[config.mk]
export PLATFORM = ihp-sg13g2
export DESIGN_NAME = instr_encoder_loader
export DESIGN_NICKNAME = d
export VERILOG_FILES = /design/src/rtl/isa_pkg.sv /design/src/rtl/sync_fifo.sv /design/src/rtl/instr_encoder_loader.sv
export SDC_FILE = /design/constraint.sdc
export NUM_CORES = 1
export LEC_CHECK = 0
export ABC_AREA = 1
export BUFFER_PORTS_ARGS = -buffer_cell sg13g2_buf_2
export CORE_UTILIZATION = 53
export CTS_CLUSTER_DIAMETER = 120
export DETAILED_ROUTE_END_ITERATION = 10
export PLACE_DENSITY = 0.82
export SYNTH_ARGS = -nofsm -noshare
export SYNTH_HDL_FRONTEND = slang
export SYNTH_SLANG_ARGS = --single-unit
[constraint.sdc]
create_clock -name clk -period 1.2 [get_ports clk]
set_clock_uncertainty 0.15 [all_clocks]
set_input_delay 0.06 -clock clk [delete_from_list [all_inputs] [get_ports clk]]
set_output_delay 0.06 -clock clk [all_outputs]
set_load 0.01 [all_outputs]
[src/rtl/isa_pkg.sv]
// ISA field layout, funtype/funcode names and the field-to-word encoder
// shared by the instruction loader.
package isa_pkg;

    typedef enum logic [1:0] {
        REG    = 2'b00,
        MEM    = 2'b01,
        BRANCH = 2'b10,
        KERNEL = 2'b11
    } funtype_t;

    typedef enum logic {
        W_IDLE  = 1'b0,
        W_WRITE = 1'b1
    } wr_state_t;

    localparam logic [1:0] FC_MOV = 2'b10;
    localparam logic [1:0] FC_CMP = 2'b11;

    localparam int TYPE_LSB   = 30;
    localparam int CODE_LSB   = 28;
    localparam int RD_LSB     = 24;
    localparam int RS_LSB     = 20;
    localparam int RX_LSB     = 16;
    localparam int IMMSEL_BIT = 0;

    localparam logic [1:0] ERR_NONE      = 2'b00;
    localparam logic [1:0] ERR_IMM_RANGE = 2'b01;
    localparam logic [1:0] ERR_BR_IMM0   = 2'b10;

    typedef struct packed {
        logic [31:0] word;
        logic [1:0]  err;
    } enc_t;

    function automatic enc_t encode(
        input funtype_t    ftype,
        input logic [1:0]  fcode,
        input logic [3:0]  rd,
        input logic [3:0]  rs,
        input logic [3:0]  rx,
        input logic [27:0] imm,
        input logic        use_imm
    );
        enc_t r;
        r.word = '0;
        r.err  = ERR_NONE;
        r.word[TYPE_LSB +: 2] = ftype;
        r.word[CODE_LSB +: 2] = fcode;
        if (ftype == BRANCH) begin
            // bit 0 doubles as the decoder's immediate select, so it must be set
            r.word[27:0] = imm;
            if (!imm[IMMSEL_BIT]) r.err = ERR_BR_IMM0;
        end else begin
            r.word[RD_LSB +: 4]   = rd;
            r.word[RX_LSB +: 4]   = rx;
            r.word[IMMSEL_BIT]    = use_imm;
            if (use_imm) begin
                r.word[RS_LSB +: 4] = imm[3:0];
                if (imm[27:4] != '0) r.err = ERR_IMM_RANGE;
            end else if (!((ftype == REG && fcode == FC_MOV) || ftype == KERNEL)) begin
                r.word[RS_LSB +: 4] = rs;
            end
        end
        return r;
    endfunction

endpackage

[src/rtl/sync_fifo.sv]
// Single-clock FIFO with synchronous clear; push and pop together when full
// is allowed and leaves the count unchanged.
module sync_fifo #(
    parameter int WIDTH = 32,
    parameter int DEPTH = 4
) (
    input  logic                     clk,
    input  logic                     rst,
    input  logic                     clr,
    input  logic                     push,
    input  logic [WIDTH-1:0]         wdata,
    input  logic                     pop,
    output logic [WIDTH-1:0]         rdata,
    output logic [$clog2(DEPTH):0]   count,
    output logic                     empty,
    output logic                     full
);
    localparam int AW = $clog2(DEPTH);

    logic [WIDTH-1:0] mem_q [DEPTH];
    logic [AW-1:0]    wptr_q, rptr_q;
    logic [AW:0]      count_q;
    logic             do_push, do_pop;

    assign empty   = (count_q == '0);
    assign full    = (count_q == (AW+1)'(DEPTH));
    assign do_pop  = pop && !empty;
    assign do_push = push && (!full || do_pop);

    always_ff @(posedge clk) begin
        if (rst || clr) begin
            wptr_q  <= '0;
            rptr_q  <= '0;
            count_q <= '0;
        end else begin
            if (do_push) wptr_q <= wptr_q + 1'b1;
            if (do_pop)  rptr_q <= rptr_q + 1'b1;
            count_q <= count_q + (AW+1)'(do_push) - (AW+1)'(do_pop);
        end
    end

    always_ff @(posedge clk) begin
        if (do_push && !(rst || clr)) mem_q[wptr_q] <= wdata;
    end

    assign rdata = mem_q[rptr_q];
    assign count = count_q;

endmodule

[src/rtl/instr_encoder_loader.sv]
// Encodes instruction fields into 32-bit words, buffers them and streams
// them into instruction memory at consecutive addresses.
module instr_encoder_loader
    import isa_pkg::*;
#(
    parameter int                FIFO_DEPTH = 4,
    parameter int                ADDR_W     = 8,
    parameter logic [ADDR_W-1:0] BASE_ADDR  = '0
) (
    input  logic              clk,
    input  logic              rst,
    input  logic              flush,
    input  logic              req_valid,
    output logic              req_ready,
    input  logic [1:0]        req_funtype,
    input  logic [1:0]        req_funcode,
    input  logic [3:0]        req_rd,
    input  logic [3:0]        req_rs,
    input  logic [3:0]        req_rx,
    input  logic [27:0]       req_imm,
    input  logic              req_use_imm,
    output logic              mem_we,
    output logic [ADDR_W-1:0] mem_addr,
    output logic [31:0]       mem_wdata,
    input  logic              mem_ready,
    output logic              err_valid,
    output logic [1:0]        err_code,
    output logic              busy
);
    localparam int CW = $clog2(FIFO_DEPTH) + 1;

    enc_t              enc;
    logic              accept;
    logic              enc_valid_q, enc_valid_d;
    logic [31:0]       enc_word_q, enc_word_d;
    logic              err_valid_q, err_valid_d;
    logic [1:0]        err_code_q, err_code_d;
    wr_state_t         state_q, state_d;
    logic [ADDR_W-1:0] addr_q, addr_d;
    logic [31:0]       fifo_rdata;
    logic [CW-1:0]     fifo_count;
    logic              fifo_empty, fifo_full;
    logic              pop_fire, fill_next;

    assign enc = encode(funtype_t'(req_funtype), req_funcode, req_rd, req_rs,
                        req_rx, req_imm, req_use_imm);

    assign req_ready = !flush && ((fifo_count + CW'(enc_valid_q)) < CW'(FIFO_DEPTH));
    assign accept    = req_valid && req_ready;

    // flush forces req_ready low, so accept==0 also empties the encode stage
    always_comb begin
        enc_valid_d = accept && (enc.err == ERR_NONE);
        enc_word_d  = accept ? enc.word : enc_word_q;
        err_valid_d = accept && (enc.err != ERR_NONE);
        err_code_d  = err_valid_d ? enc.err : err_code_q;
    end

    assign pop_fire  = (state_q == W_WRITE) && mem_ready && !flush;
    assign fill_next = enc_valid_q || (fifo_count > CW'(1)) ||
                       ((fifo_count == CW'(1)) && !pop_fire);

    always_comb begin
        state_d = state_q;
        addr_d  = addr_q;
        case (state_q)
            W_IDLE: begin
                if (fill_next) state_d = W_WRITE;
            end
            W_WRITE: begin
                if (mem_ready) begin
                    addr_d = addr_q + 1'b1;
                    if (!fill_next) state_d = W_IDLE;
                end
            end
            default: state_d = W_IDLE;
        endcase
        if (flush) begin
            state_d = W_IDLE;
            addr_d  = BASE_ADDR;
        end
    end

    always_ff @(posedge clk) begin
        if (rst) begin
            enc_valid_q <= 1'b0;
            enc_word_q  <= '0;
            err_valid_q <= 1'b0;
            err_code_q  <= ERR_NONE;
            state_q     <= W_IDLE;
            addr_q      <= BASE_ADDR;
        end else begin
            enc_valid_q <= enc_valid_d;
            enc_word_q  <= enc_word_d;
            err_valid_q <= err_valid_d;
            err_code_q  <= err_code_d;
            state_q     <= state_d;
            addr_q      <= addr_d;
        end
    end

    sync_fifo #(.WIDTH(32), .DEPTH(FIFO_DEPTH)) u_fifo (
        .clk   (clk),
        .rst   (rst),
        .clr   (flush),
        .push  (enc_valid_q),
        .wdata (enc_word_q),
        .pop   (pop_fire),
        .rdata (fifo_rdata),
        .count (fifo_count),
        .empty (fifo_empty),
        .full  (fifo_full)
    );

    assign mem_we    = (state_q == W_WRITE);
    assign mem_addr  = addr_q;
    assign mem_wdata = mem_we ? fifo_rdata : '0;
    assign err_valid = err_valid_q;
    assign err_code  = err_code_q;
    assign busy      = enc_valid_q || !fifo_empty || mem_we;

endmodule
## Word-level counts from Yosys, hierarchy flattened

Memories as Yosys holds them, arrays and structs flattened. A register that Yosys moved wholly into a read port is not among the register bits.
Cells that the tools add are included.

- Bits in registers: 52
- Bits in writable memories: 128
- Input bits: 50
- Output and inout port bits: 46
- Word-level logic and storage cells: 70
- Memories: 1

- $add $sub $neg: 6
- $lt $le $gt $ge: 2
- Equal/unequal tests: 5
- Multiplexer cells: 16
- Bitwise logic cells: 1
- Reductions and logical operators: 30

Memory list:

| memory | words | bits a word | read ports | clocked after memory_dff | write ports | line | RTL |
|---|---|---|---|---|---|---|---|
| u_fifo.mem_q | 4 | 32 | 1 | 1 | 1 | sync_fifo.sv:20 | `logic [WIDTH-1:0] mem_q [DEPTH];` |

Operators by type and width:

| operator | number |
|---|---|
| two-way mux 32 bit | 1 |
| nonzero test 24 bit | 1 |
| two-way mux 15 bit | 1 |
| two-way mux 12 bit | 1 |
| logical AND 1 bit | 11 |
| adder 8 x 1 -> 8 bit (second input constant) | 1 |
| two-way mux 4 bit | 2 |
| logical OR 1 bit | 7 |
| adder 3 x 1 -> 3 bit | 2 |
| == test 2 bit (second input constant) | 3 |
| two-way mux 1 bit | 6 |
| two-way mux 2 bit | 3 |
| zero test 1 bit | 5 |
| adder 2 x 1 -> 2 bit (second input constant) | 2 |
| zero test 2 bit | 2 |
| == test 3 x 1 -> 1 bit (second input constant) | 1 |
| == test 3 bit (second input constant) | 1 |
| greater-than comparator 3 x 1 -> 1 bit (second input constant) | 1 |
| zero test 3 bit | 1 |
| less-than comparator 3 bit (second input constant) | 1 |
| two-way mux 3 bit | 1 |
| subtractor 3 x 1 -> 3 bit | 1 |
| one-hot mux 1 bit (2 select lines) | 1 |
| AND reduction 2 bit | 1 |
| 3 further kinds | 3 |

## Logic depth before layout (Yosys ltp)

Gate-level depths: netlist (run 1).

- Word-level depth: 8
- Depth in mapped cells: 11

## Hierarchy

Synthesis (run 1) repeated with hierarchy kept, for this count alone.

- Cell total of the unflattened synthesis: 866
- Area total of the unflattened synthesis: 15,969.1 um^2

By module, submodules not included:

| module | times used | cells an instance | area each (um^2) | seq. area each (um^2) |
|---|---|---|---|---|
| sync_fifo | 1 | 512 | 11,346.0 | 6,711.5 |
| instr_encoder_loader | 1 | 354 | 4,623.1 | 2,204.5 |

## Least setup slack after synthesis (run 1)

No wires, ideal clock.

- Kind: register to register
- Start: reg state_q (netlist: mem_we)
- End: mem u_fifo.mem_q[1][28]
- Arrival: 983 ps
- Data required time: 923 ps
- Setup slack: -60 ps
- Cell stages (with the launch flop): 10
- Cell sequence: dfrbpq_1 nand3_1 nand2_2 nand2_2 nor2b_2 nand3_1 buf_4 buf_16 buf_16 o21ai_1

- Word-level cells in the longest chain between the ends: 8

RTL lines:

| item | line | RTL |
|---|---|---|
| start: declaration | instr_encoder_loader.sv:38 | `wr_state_t state_q, state_d;` |
| start signal: assignment | instr_encoder_loader.sv:97 | `state_q <= state_d;` |
| logical AND 1 bit (2 in a row) | instr_encoder_loader.sv:59 | `assign pop_fire = (state_q == W_WRITE) && mem_ready && !flush;` |
| logical AND 1 bit | sync_fifo.sv:27 | `assign do_pop = pop && !empty;` |
| logical OR 1 bit | sync_fifo.sv:28 | `assign do_push = push && (!full \|\| do_pop);` |
| logical AND 1 bit | sync_fifo.sv:28 |  |
| logical AND 1 bit | sync_fifo.sv:43 | `if (do_push && !(rst \|\| clr)) mem_q[wptr_q] <= wdata;` |
| two-way mux 1 bit | sync_fifo.sv:43 |  |
| two-way mux 1 bit (not written as such) | sync_fifo.sv:43 |  |
| end: declaration | sync_fifo.sv:20 |  |

No other way between the ends.

## Final worst setup path (run 1)

- Start: reg state_q (netlist: mem_we)
- End: mem u_fifo.mem_q[1][21]

Same word-level chain as after synthesis.

==> results of run 1 <==
## metrics by stage
stage | total power, uW | setup slack, ns | hold WS (ns) | util
CTS | 15030 | -0.2057 | 0.009757 | 0.7969
detailed placement | 8932 | -0.1692 | 0.1035 | 0.6432
global route | 15760 | -0.4378 | 0.06294 | 0.8363
finish | 15540 | -0.3699 | 0.1017 | 0.8363
floorplan | 8756 | -0.02153 | -0.03728 | -
global placement | 8918 | -0.1089 | 0.1049 | 0.6432
## power groups by stage
| stage | clock network, uW | logic, uW | registers [uW] |
|---|---|---|---|
| after floorplan | 0 | 284 | 8470 |
| after global placement | 0 | 430 | 8490 |
| after detailed placement | 0 | 442 | 8490 |
| after CTS | 6010 | 600 | 8420 |
| after global routing | 6470 | 852 | 8430 |
| final | 6290 | 814 | 8430 |
## area by class of cell
| class | count | area share |
|---|---|---|
| tie | 182 | 0.05344 |
| clock inverter | 10 | 0.002202 |
| timing repair buffer | 364 | 0.2415 |
| sequential | 182 | 0.3612 |
| clock buffer | 51 | 0.06144 |
| multi-input combinational | 664 | 0.2554 |
| inverter | 98 | 0.02488 |
## repair_timing
| item | in CTS | in global routing |
|---|---|---|
| gates resized for setup | 217 | 159 |
| setup buffers | 36 | 34 |
| endpoints found under the setup margin | 204 | 210 |
| pin swaps | 42 | 38 |
| hold endpoints to repair | 50 | 0 |
| hold buffers | 57 | 0 |
## synthesized netlist by cell type (2+ instances only)
| library cell | count | area [um^2] |
|---|---|---|
| sg13g2_a21oi_1 | 94 | 852.8 |
| sg13g2_a221oi_1 | 4 | 58.06 |
| sg13g2_and2_1 | 3 | 27.22 |
| sg13g2_buf_1 | 32 | 232.2 |
| sg13g2_buf_16 | 6 | 272.2 |
| sg13g2_buf_2 | 8 | 72.58 |
| sg13g2_buf_4 | 20 | 290.3 |
| sg13g2_dfrbpq_1 | 182 | 8916 |
| sg13g2_inv_1 | 95 | 517.1 |
| sg13g2_inv_4 | 2 | 21.77 |
| sg13g2_nand2_1 | 168 | 1219 |
| sg13g2_nand2_2 | 3 | 32.66 |
| sg13g2_nand2b_1 | 67 | 607.8 |
| sg13g2_nand3_1 | 59 | 535.2 |
| sg13g2_nor2_1 | 32 | 232.2 |
| sg13g2_nor2_2 | 2 | 21.77 |
| sg13g2_nor2b_1 | 7 | 63.50 |
| sg13g2_nor2b_2 | 5 | 63.50 |
| sg13g2_nor3_1 | 18 | 163.3 |
| sg13g2_nor3_2 | 2 | 32.66 |
| sg13g2_o21ai_1 | 197 | 1787 |
## path summary, 6_finish.rpt
check / from / endpoint / slack (ns) / cells after the start
max: mem_we$_SDFF_PP0_ / u_fifo.mem_q[1][21]$_DFFE_PP_ / -0.37 / 9
min: mem_ready / u_fifo.rptr_q[0]$_SDFFE_PP0P_ / 0.10 / 7
max reg2reg: mem_we$_SDFF_PP0_ / u_fifo.mem_q[1][21]$_DFFE_PP_ / -0.37 / 9
min reg2reg: u_fifo.mem_q[0][14]$_DFFE_PP_ / u_fifo.mem_q[0][14]$_DFFE_PP_ / 0.13 / 2
## worst max-delay path: stages, from the launching register on
cell             delay, ns
sg13g2_dfrbpq_2       0.19
sg13g2_nand3_1        0.15
sg13g2_nand2_2        0.07
sg13g2_nand2_2        0.08
sg13g2_nor2b_2        0.11
sg13g2_nand3_1        0.18
sg13g2_buf_8          0.15
sg13g2_buf_16         0.09
sg13g2_buf_16         0.08
sg13g2_o21ai_1        0.14
## kinds of logic after synthesis
| family | Yosys count | share of synthesized area |
|---|---|---|
| AO/OA/AOI/OAI | 296 | 0.1688 |
| flip-flops | 182 | 0.5548 |
| other | 1 | 0.0004516 |
| AND/OR/NAND/NOR | 368 | 0.1881 |
| buffers and inverters | 164 | 0.08794 |
## state kept, by name, summed over array words and instances (netlist names), 2 cells and up, named ones only
| name | flops |
|---|---|
| u_fifo.mem_q | 128 |
| enc_word_q | 32 |
| mem_addr | 8 |
| u_fifo.count | 3 |
| err_code | 2 |
| u_fifo.rptr_q | 2 |
| u_fifo.wptr_q | 2 |
## routing by layer
layer   routed length, um  share of wire  GRT usage
Metal2              26850           0.45     0.3888
Metal3              20790           0.35     0.1812
Metal4              11250           0.19    0.02599
Metal5                229         0.0039          0
==> Implementation_results.wiki, run 1 <==
{| class="wikitable"
! Metric !! Value
|-
| Filler instances || 747
|-
| Total area of multi-input combinational cells || 6312 um^2
|-
| Clock tree root driver cell || sg13g2_buf_8
|-
| Capturing element type of the critical path || flip-flop
|-
| Ratio of cells with drive above 1 in the final layout || 0.2940
|-
| Most frequent cells in the layout || sg13g2_o21ai_1, sg13g2_tiehi, sg13g2_dfrbpq_1, sg13g2_buf_2, sg13g2_inv_1
|-
| Aggregate negative setup slack || -55.22 ns
|-
| Net count of the finished layout || 1591
|-
| Clock network fraction of design power || 0.405
|-
| Portion of the clock cycle consumed by the worst path in the final layout || 1.308
|-
| Antenna violations before repair || 0
|-
| Floorplan die height || 209.1 um
|-
| Number of violations of the max-capacitance limit || 0
|-
| Yosys warning total || 1
|-
| Core Box Area || 29560 um^2
|-
| Total die area || 43740 um^2
|-
| Outcome || complete, but fails checks
|-
| Worst rel slew slack || 0.9074
|-
| Proportion of power drawn by flip-flops and latches || 0.543
|-
| Buffers on Ports || 95
|-
| Number of ports placed on the die boundary || 96
|-
| Switching share of power || 0.1812
|-
| CTS tree || done
|-
| FF+latch count, synth || 182
|-
| Synth Area per Inst || 15.90 um^2
|-
| Max-fanout violation count || 1
|-
| Sequential share of the synthesized area || 0.5548
|-
| Std cell rows || 45
|-
| Count of antenna diodes in the layout || 0
|-
| DRC violations left || 0
|-
| Crit path DAT || 1.65 ns
|-
| Maximum fanout along the worst path || 8
|-
| Worst Slack Setup Final || -0.3699 ns
|-
| Final weighted congestion of routability-driven global placement || 0.5833
|-
| Kind of critical path || reg2reg
|-
| Combinational Power Share || 0.052
|-
| Cell area after layout || 24720 um^2
|-
| Most common library cell in the layout ignoring fill and taps || sg13g2_o21ai_1
|-
| Shortest clock period the worst path allows after layout || 1.570 ns
|-
| Leftover overflow at the end of global routing || 0
|-
| Net Switching || 2815 uW
|-
| Dpl cells || 1372
|-
| Total routing resource utilization after global routing || 0.1422
|-
| Area delta synth->final || 53.80%
|-
| Setup crit start kind || flip-flop
|-
| RSZ-0062 raised after global routing || true
|-
| Number of standard cells in the final layout excluding fillers || 1551
|-
| IR Drop Worst-Case VDD || 13000 uV
|-
| Detail-routed via count per cell || 6.980
|-
| CTS Buf Count || 49
|-
| Maximum buffer depth of the clock tree || 3
|-
| Fmax || 637.0 MHz
|-
| Endpoints failing setup || 211
|-
| HPWL reported at the end of detailed placement || 24.51 mm
|-
| Pin count of the biggest net entering global routing || 17
|-
| Type of the worst min-delay path || in2reg
|-
| Initial cell density of the core || 0.5438
|-
| Clock transition time at the flip-flop clock pins of the worst setup and hold paths || 0.03 ns
|-
| Power per cell area || 628.5 nW/um^2
|-
| Total via count after detailed routing || 10830
|-
| Violations in the final reports || fanout limit, setup timing
|-
| Gate count of the mapped netlist || 1011
|-
| Die Width || 209.1 um
|-
| Mapped cell area || 16070 um^2
|-
| Drt first-iter violations || 1732
|-
| Wire length of the first global-routing pass || 71.20 mm
|-
| Top FF cell, synth || sg13g2_dfrbpq_1
|-
| Drt first pass iters || 5
|-
| Final Max Slew Viols || 0
|-
| Post-detailed-route count of antenna-violating nets || 0
|-
| Source-to-sink clock delay at the later pin of the worst-skew pair || 0.40 ns
|-
| Area used by sequential logic in the layout || 8929 um^2
|-
| Via count of the first global-routing pass || 9330
|-
| Number of hold violations in the final report || 0
|-
| Number of clock sinks || 182
|-
| Number of different library cells in the post-synthesis netlist || 26
|-
| Int Power || 12720 uW
|-
| H-tree levels || 5
|-
| Slew at the pin closest to its max-slew limit || 0.2322 ns
|-
| Required @ worst endpoint || 1.28 ns
|-
| Dpl cell area || 19010 um^2
|-
| Detailed Route WL || 59.12 mm
|-
| Total leakage power || 0.6008 uW
|-
| Post-DR wirelength/cell || 38.12 um
|-
| Well Taps || 0
|}
Note: power is estimated with default switching activity, not from simulation.
==> run 2: changes to the inputs <==
==> constraint.sdc (replaced) <==
create_clock -name clk -period 1.2 [get_ports clk]
set_clock_uncertainty 0.15 [all_clocks]
set_input_delay 0.3 -clock clk [delete_from_list [all_inputs] [get_ports clk]]
set_output_delay 0.3 -clock clk [all_outputs]
set_load 0.01 [all_outputs]
==> Implementation_results.wiki, run 2 (synthesized netlist as in run 1, its figures left out) <==
{| class="wikitable"
! Metric !! Value
|-
| CP cell instances || inv_4, buf_16, buf_8, buf_8, buf_1, o21ai_1, a21oi_2, buf_2
|-
| Crit path DAT || 1.29 ns
|-
| Outcome || complete, but fails checks
|-
| Dpl cell area || 19590 um^2
|-
| RSZ-0062 raised after global routing || true
|-
| Depth of the worst hold-timing path || 3
|-
| Final Max Slew Viols || 0
|-
| Core Box Area || 29560 um^2
|-
| Antenna violations before repair || 0
|-
| DRC violations left || 0
|-
| Number of violations of the max-capacitance limit || 0
|-
| Clock transition time at the flip-flop clock pins of the worst setup and hold paths || 0.03 ns
|-
| Most frequent cells in the layout || sg13g2_o21ai_1, sg13g2_tiehi, sg13g2_dfrbpq_1, sg13g2_buf_2, sg13g2_buf_8
|-
| Largest delay share family, worst path || buffers and inverters
|-
| Type of the worst min-delay path || in2reg
|-
| CTS Buf Count || 49
|-
| Total routing resource utilization after global routing || 0.1333
|-
| Number of clock sinks || 182
|-
| Drt first pass iters || 5
|-
| Well Taps || 0
|-
| Net count of the finished layout || 1578
|-
| Setup crit start kind || flip-flop
|-
| Most common cell on crit path || sg13g2_buf_8
|-
| Buffers on Ports || 95
|-
| Number of standard cells in the final layout excluding fillers || 1537
|-
| Int Power || 12670 uW
|-
| Metal4 Routed Length || 8.244 mm
|-
| Top reg by flops || u_fifo.mem_q
|-
| Area used by sequential logic in the layout || 8927 um^2
|-
| Initial cell density of the core || 0.5438
|-
| Count of buffer and inverter cells on the critical path || 6
|-
| Floorplan die height || 209.1 um
|-
| Cell depth of the worst flop-to-flop path || 10
|-
| Fmax || 573.7 MHz
|-
| Number of ports placed on the die boundary || 96
|-
| Pin count of the biggest net entering global routing || 17
|-
| Shortest clock period the worst path allows after layout || 1.743 ns
|-
| Detailed Route WL || 55.60 mm
|-
| Proportion of power drawn by flip-flops and latches || 0.546
|-
| Clock tree root driver cell || sg13g2_buf_8
|-
| Post-DR wirelength/cell || 36.18 um
|-
| Post-detailed-route count of antenna-violating nets || 0
|-
| DRT Metal2 WL || 25.73 mm
|-
| Cell area after layout || 24700 um^2
|-
| Total leakage power || 0.5950 uW
|-
| Total via count after detailed routing || 10440
|-
| Maximum fanout along the worst path || 7
|-
| Number of hold violations in the final report || 1
|-
| Ratio of cells with drive above 1 in the final layout || 0.3077
|-
| Wire length of the first global-routing pass || 67.34 mm
|-
| Detail-routed via count per cell || 6.792
|-
| Total Power || 15440 uW
|-
| Worst rel slew slack || 0.8835
|-
| Portion of the clock cycle consumed by the worst path in the final layout || 1.453
|-
| Maximum buffer depth of the clock tree || 3
|-
| Capturing element type of the critical path || output pin
|-
| Net Switching || 2775 uW
|-
| Worst Slack Setup Final || -0.5431 ns
|-
| Combinational Power Share || 0.049
|-
| Max incr delay on CP || 0.22 ns
|-
| Grt Metal4 use || 0.01224
|-
| Total die area || 43740 um^2
|-
| Switching share of power || 0.1797
|-
| Endpoints failing setup || 210
|-
| Startpoint of the lowest-slack hold path || req_rx[2]
|-
| Dpl cells || 1413
|-
| Slew at the pin closest to its max-slew limit || 0.2922 ns
|-
| Std cell rows || 45
|-
| CTS tree || done
|-
| Reg2Reg Launch Point || mem_we$_SDFF_PP0_
|-
| Via count of the first global-routing pass || 9163
|-
| Clock network fraction of design power || 0.405
|-
| Metal3 global-route usage || 0.1843
|-
| GRT Metal2 Usage || 0.3581
|-
| Die Width || 209.1 um
|-
| Total area of multi-input combinational cells || 6374 um^2
|-
| Master of the slowest instance on the critical path || sg13g2_dfrbpq_2
|-
| Crit Reg-Reg Endpoint || u_fifo.mem_q[0][16]$_DFFE_PP_
|-
| Global-route layer with the greatest usage || Metal2
|-
| Violations in the final reports || hold timing, fanout limit, setup timing
|-
| H-tree levels || 5
|-
| R2R setup slack || -0.44 ns
|-
| Most common library cell in the layout ignoring fill and taps || sg13g2_o21ai_1
|-
| Metal3 WL || 21.51 mm
|-
| Required @ worst endpoint || 0.75 ns
|-
| Power per cell area || 625.4 nW/um^2
|-
| Source-to-sink clock delay at the later pin of the worst-skew pair || 0.38 ns
|-
| Kind of critical path || reg2out
|-
| Max-fanout violation count || 1
|-
| Final weighted congestion of routability-driven global placement || 0.5686
|-
| Endpoint with the worst hold slack || enc_word_q[18]$_SDFFE_PP0P_
|-
| Leftover overflow at the end of global routing || 0
|-
| IR Drop Worst-Case VDD || 5628 uV
|-
| Largest register FFs || 128
|-
| Area delta synth->final || 53.67%
|-
| HPWL reported at the end of detailed placement || 24.90 mm
|-
| Drt first-iter violations || 1384
|-
| Worst hold slack || -0.01079 ns
|-
| Count of antenna diodes in the layout || 0
|-
| Filler instances || 780
|-
| Aggregate negative setup slack || -69.59 ns
|}
==> run 2: cell count changes in the layout (fill, tap and decap cells not counted), moves of 3 or more <==
cell and delta:
sg13g2_dlygate4sd3_1 -46, sg13g2_buf_1 +24, sg13g2_buf_8 +20, sg13g2_buf_2 -14
sg13g2_a21oi_1 -9, sg13g2_a21oi_2 +9, sg13g2_inv_4 -5, sg13g2_buf_16 +4
sg13g2_nand2_1 -4, sg13g2_nand2_2 +4, sg13g2_inv_1 +3
==> run 2: power by group through the flow <==
stage | Combinational [uW] | Sequential [uW] | Clock [uW]
3_5_place_dp | 499 | 8490 | 0
3_3_place_gp | 486 | 8480 | 0
5_1_grt | 808 | 8440 | 6450
2_1_floorplan | 291 | 8470 | 0
4_1_cts | 589 | 8420 | 5960
6_report | 762 | 8430 | 6250
==> run 2: cell type report <==
class / instances / share of cell area
tie cells: 182 / 0.05348
inverters: 98 / 0.02483
clock buffers: 50 / 0.06120
flip-flops and latches: 182 / 0.3614
clock inverters: 10 / 0.002204
multi-input cells: 664 / 0.2581
repair buffers: 351 / 0.2388
==> run 2: stage by stage <==
step / utilization / setup WS (ns) / hold slack (ns)
after detailed placement: 0.6629 / -0.3048 / 0.1273
final: 0.8356 / -0.5431 / -0.01079
after global routing: 0.8356 / -0.6085 / -0.02645
after CTS: 0.7870 / -0.4889 / 0.009429
after floorplan: - / -0.1223 / 0.1140
after global placement: 0.6629 / -0.2780 / 0.1241
==> run 2: worst min-delay path, stage by stage <==
cell	delay, ns
sg13g2_buf_2	0.06
sg13g2_a21oi_1	0.07
sg13g2_a21oi_1	0.06
==> run 2: worst max-delay path by stage <==
stage	depth (start not counted)	slack (ns)	start	to
finish	8	-0.54	flip-flop	mem_wdata[31]
floorplan	10	-0.12	flush	u_fifo.mem_q[1][28]$_DFFE_PP_
global placement	10	-0.28	flush	u_fifo.mem_q[3][27]$_DFFE_PP_
global route	8	-0.61	flip-flop	mem_wdata[3]
detailed placement	10	-0.30	flush	u_fifo.mem_q[3][25]$_DFFE_PP_
CTS	6	-0.49	flip-flop	mem_wdata[8]
==> run 2: what timing repair did <==
action | CTS | global route
endpoints found under the setup margin | 200 | 212
setup buffers | 60 | 31
pin swaps | 40 | 80
endpoints found under the hold margin | 11 | 0
hold buffers | 11 | 0
resized for setup | 186 | 193
==> run 2: per-layer routing <==
metal / vias up / share of wire
Metal1: 4360 / -
Metal2: 5041 / 0.46
Metal3: 1017 / 0.39
Metal4: 22 / 0.15
Metal5: - / 0.0020
==> run 3: changes to the inputs <==
Settings changed: RECOVER_POWER set to 25.
==> Implementation_results.wiki, run 3 (synthesized netlist as in run 1, its figures left out) <==
{| class="wikitable"
! Metric !! Value
|-
| Antenna violations before repair || 0
|-
| Final weighted congestion of routability-driven global placement || 0.5686
|-
| Post-DR wirelength/cell || 36.17 um
|-
| Clock tree root driver cell || sg13g2_buf_8
|-
| Via count of the first global-routing pass || 9163
|-
| DRC violations left || 0
|-
| Floorplan die height || 209.1 um
|-
| Shortest clock period the worst path allows after layout || 1.746 ns
|-
| Total leakage power || 0.5948 uW
|-
| Well Taps || 0
|-
| Count of antenna diodes in the layout || 0
|-
| Total via count after detailed routing || 10450
|-
| Global-route layer with the greatest usage || Metal2
|-
| Number of ports placed on the die boundary || 96
|-
| Worst rel slew slack || 0.8793
|-
| Source-to-sink clock delay at the later pin of the worst-skew pair || 0.38 ns
|-
| Depth of the worst hold-timing path || 3
|-
| Violations in the final reports || hold timing, fanout limit, setup timing
|-
| Top reg by flops || u_fifo.mem_q
|-
| CTS Buf Count || 49
|-
| Leftover overflow at the end of global routing || 0
|-
| GRT Metal2 Usage || 0.3581
|-
| Drt first pass iters || 5
|-
| R2R setup slack || -0.46 ns
|-
| Kind of critical path || reg2out
|-
| Crit path DAT || 1.30 ns
|-
| HPWL reported at the end of detailed placement || 24.90 mm
|-
| Setup crit start kind || flip-flop
|-
| Worst hold slack || -0.01069 ns
|-
| Initial cell density of the core || 0.5438
|-
| Outcome || complete, but fails checks
|-
| Max-fanout violation count || 1
|-
| H-tree levels || 5
|-
| Required @ worst endpoint || 0.75 ns
|-
| Number of violations of the max-capacitance limit || 0
|-
| Grt Metal4 use || 0.01224
|-
| Portion of the clock cycle consumed by the worst path in the final layout || 1.455
|-
| Type of the worst min-delay path || in2reg
|-
| Number of hold violations in the final report || 1
|-
| Fmax || 572.7 MHz
|-
| Endpoints failing setup || 211
|-
| Most frequent cells in the layout || sg13g2_o21ai_1, sg13g2_tiehi, sg13g2_dfrbpq_1, sg13g2_buf_2, sg13g2_buf_8
|-
| Die Width || 209.1 um
|-
| Total Power || 15450 uW
|-
| Detailed Route WL || 55.59 mm
|-
| Capturing element type of the critical path || output pin
|-
| Buffers on Ports || 95
|-
| Net count of the finished layout || 1578
|-
| Post-detailed-route count of antenna-violating nets || 0
|-
| Number of clock sinks || 182
|-
| Clock transition time at the flip-flop clock pins of the worst setup and hold paths || 0.03 ns
|-
| Most common library cell in the layout ignoring fill and taps || sg13g2_o21ai_1
|-
| Detail-routed via count per cell || 6.797
|-
| Slew at the pin closest to its max-slew limit || 0.3027 ns
|-
| Power per cell area || 625.7 nW/um^2
|-
| Maximum buffer depth of the clock tree || 3
|-
| Maximum fanout along the worst path || 7
|-
| Pin count of the biggest net entering global routing || 17
|-
| Largest register FFs || 128
|-
| Wire length of the first global-routing pass || 67.34 mm
|-
| Worst Slack Setup Final || -0.5462 ns
|-
| Cell depth of the worst flop-to-flop path || 10
|-
| Core Box Area || 29560 um^2
|-
| Total die area || 43740 um^2
|-
| CTS tree || done
|-
| Metal3 global-route usage || 0.1843
|-
| Std cell rows || 45
|-
| Total routing resource utilization after global routing || 0.1333
|-
| Area delta synth->final || 53.62%
|-
| IR Drop Worst-Case VDD || 5627 uV
|-
| Ratio of cells with drive above 1 in the final layout || 0.3058
|-
| RSZ-0062 raised after global routing || true
|-
| Final Max Slew Viols || 0
|-
| Drt first-iter violations || 1297
|}
-- run 3: worst max-delay path, stage by stage, from the launching register on --
cell and delay [ns]:
sg13g2_dfrbpq_2 0.22, sg13g2_inv_4 0.05, sg13g2_buf_16 0.09, sg13g2_buf_8 0.08
sg13g2_buf_8 0.07, sg13g2_buf_1 0.07, sg13g2_o21ai_1 0.15, sg13g2_a21oi_2 0.09
sg13g2_buf_2 0.10
-- run 3: per-stage QoR --
stage	TNS, ns	std cells	setup WS, ns	instance area, um^2	utilization
detailed placement	-44.14	1413	-0.3048	19590	0.6629
floorplan	-10.48	1192	-0.1223	17740	-
finish	-68.59	1537	-0.5462	24690	0.8354
global placement	-40.30	1413	-0.2780	19590	0.6629
CTS	-34.86	1530	-0.4889	23260	0.7870
global route	-80.77	1537	-0.6085	24690	0.8354
-- run 3: worst paths after layout --
| path | from | end |
|---|---|---|
| worst min-delay path | req_rx[2] | enc_word_q[18]$_SDFFE_PP0P_ |
| worst max register to register | mem_we$_SDFF_PP0_ | u_fifo.mem_q[0][16]$_DFFE_PP_ |
| worst min register to register | u_fifo.mem_q[2][16]$_DFFE_PP_ | u_fifo.mem_q[2][16]$_DFFE_PP_ |
| worst max-delay path | flip-flop | mem_wdata[31] |
-- run 3: cell type report --
cell class	instances	area, um^2
clock buffers	50	1511
clock inverters	10	54.43
fillers	783	4866
inverters	98	613.3
multi-input cells	664	6370
flip-flops and latches	182	8927
tie cells	182	1321
repair buffers	351	5893
-- run 3: where the power goes --
group / internal [uW] / switching (uW) / total (uW)
Clock: 4000 / 2260 / 6260
Combinational: 301 / 458 / 759
Sequential: 8370 / 65.9 / 8430
Total: 12700 / 2780 / 15400
-- run 3: repair_timing --
action / 4_1_cts / 5_1_grt
hold buffers: 11 / 0
gates resized for setup: 186 / 193
hold endpoints to repair: 11 / 0
setup buffers: 60 / 31
setup endpoints to repair: 200 / 212
cloned: 0 / 0
pin swaps: 40 / 80
-- run 3: per-layer routing --
metal / share of wire / wire [um]
Metal5: 0.00086 / 48
Metal4: 0.15 / 8602
Metal3: 0.39 / 21580
Metal2: 0.46 / 25360
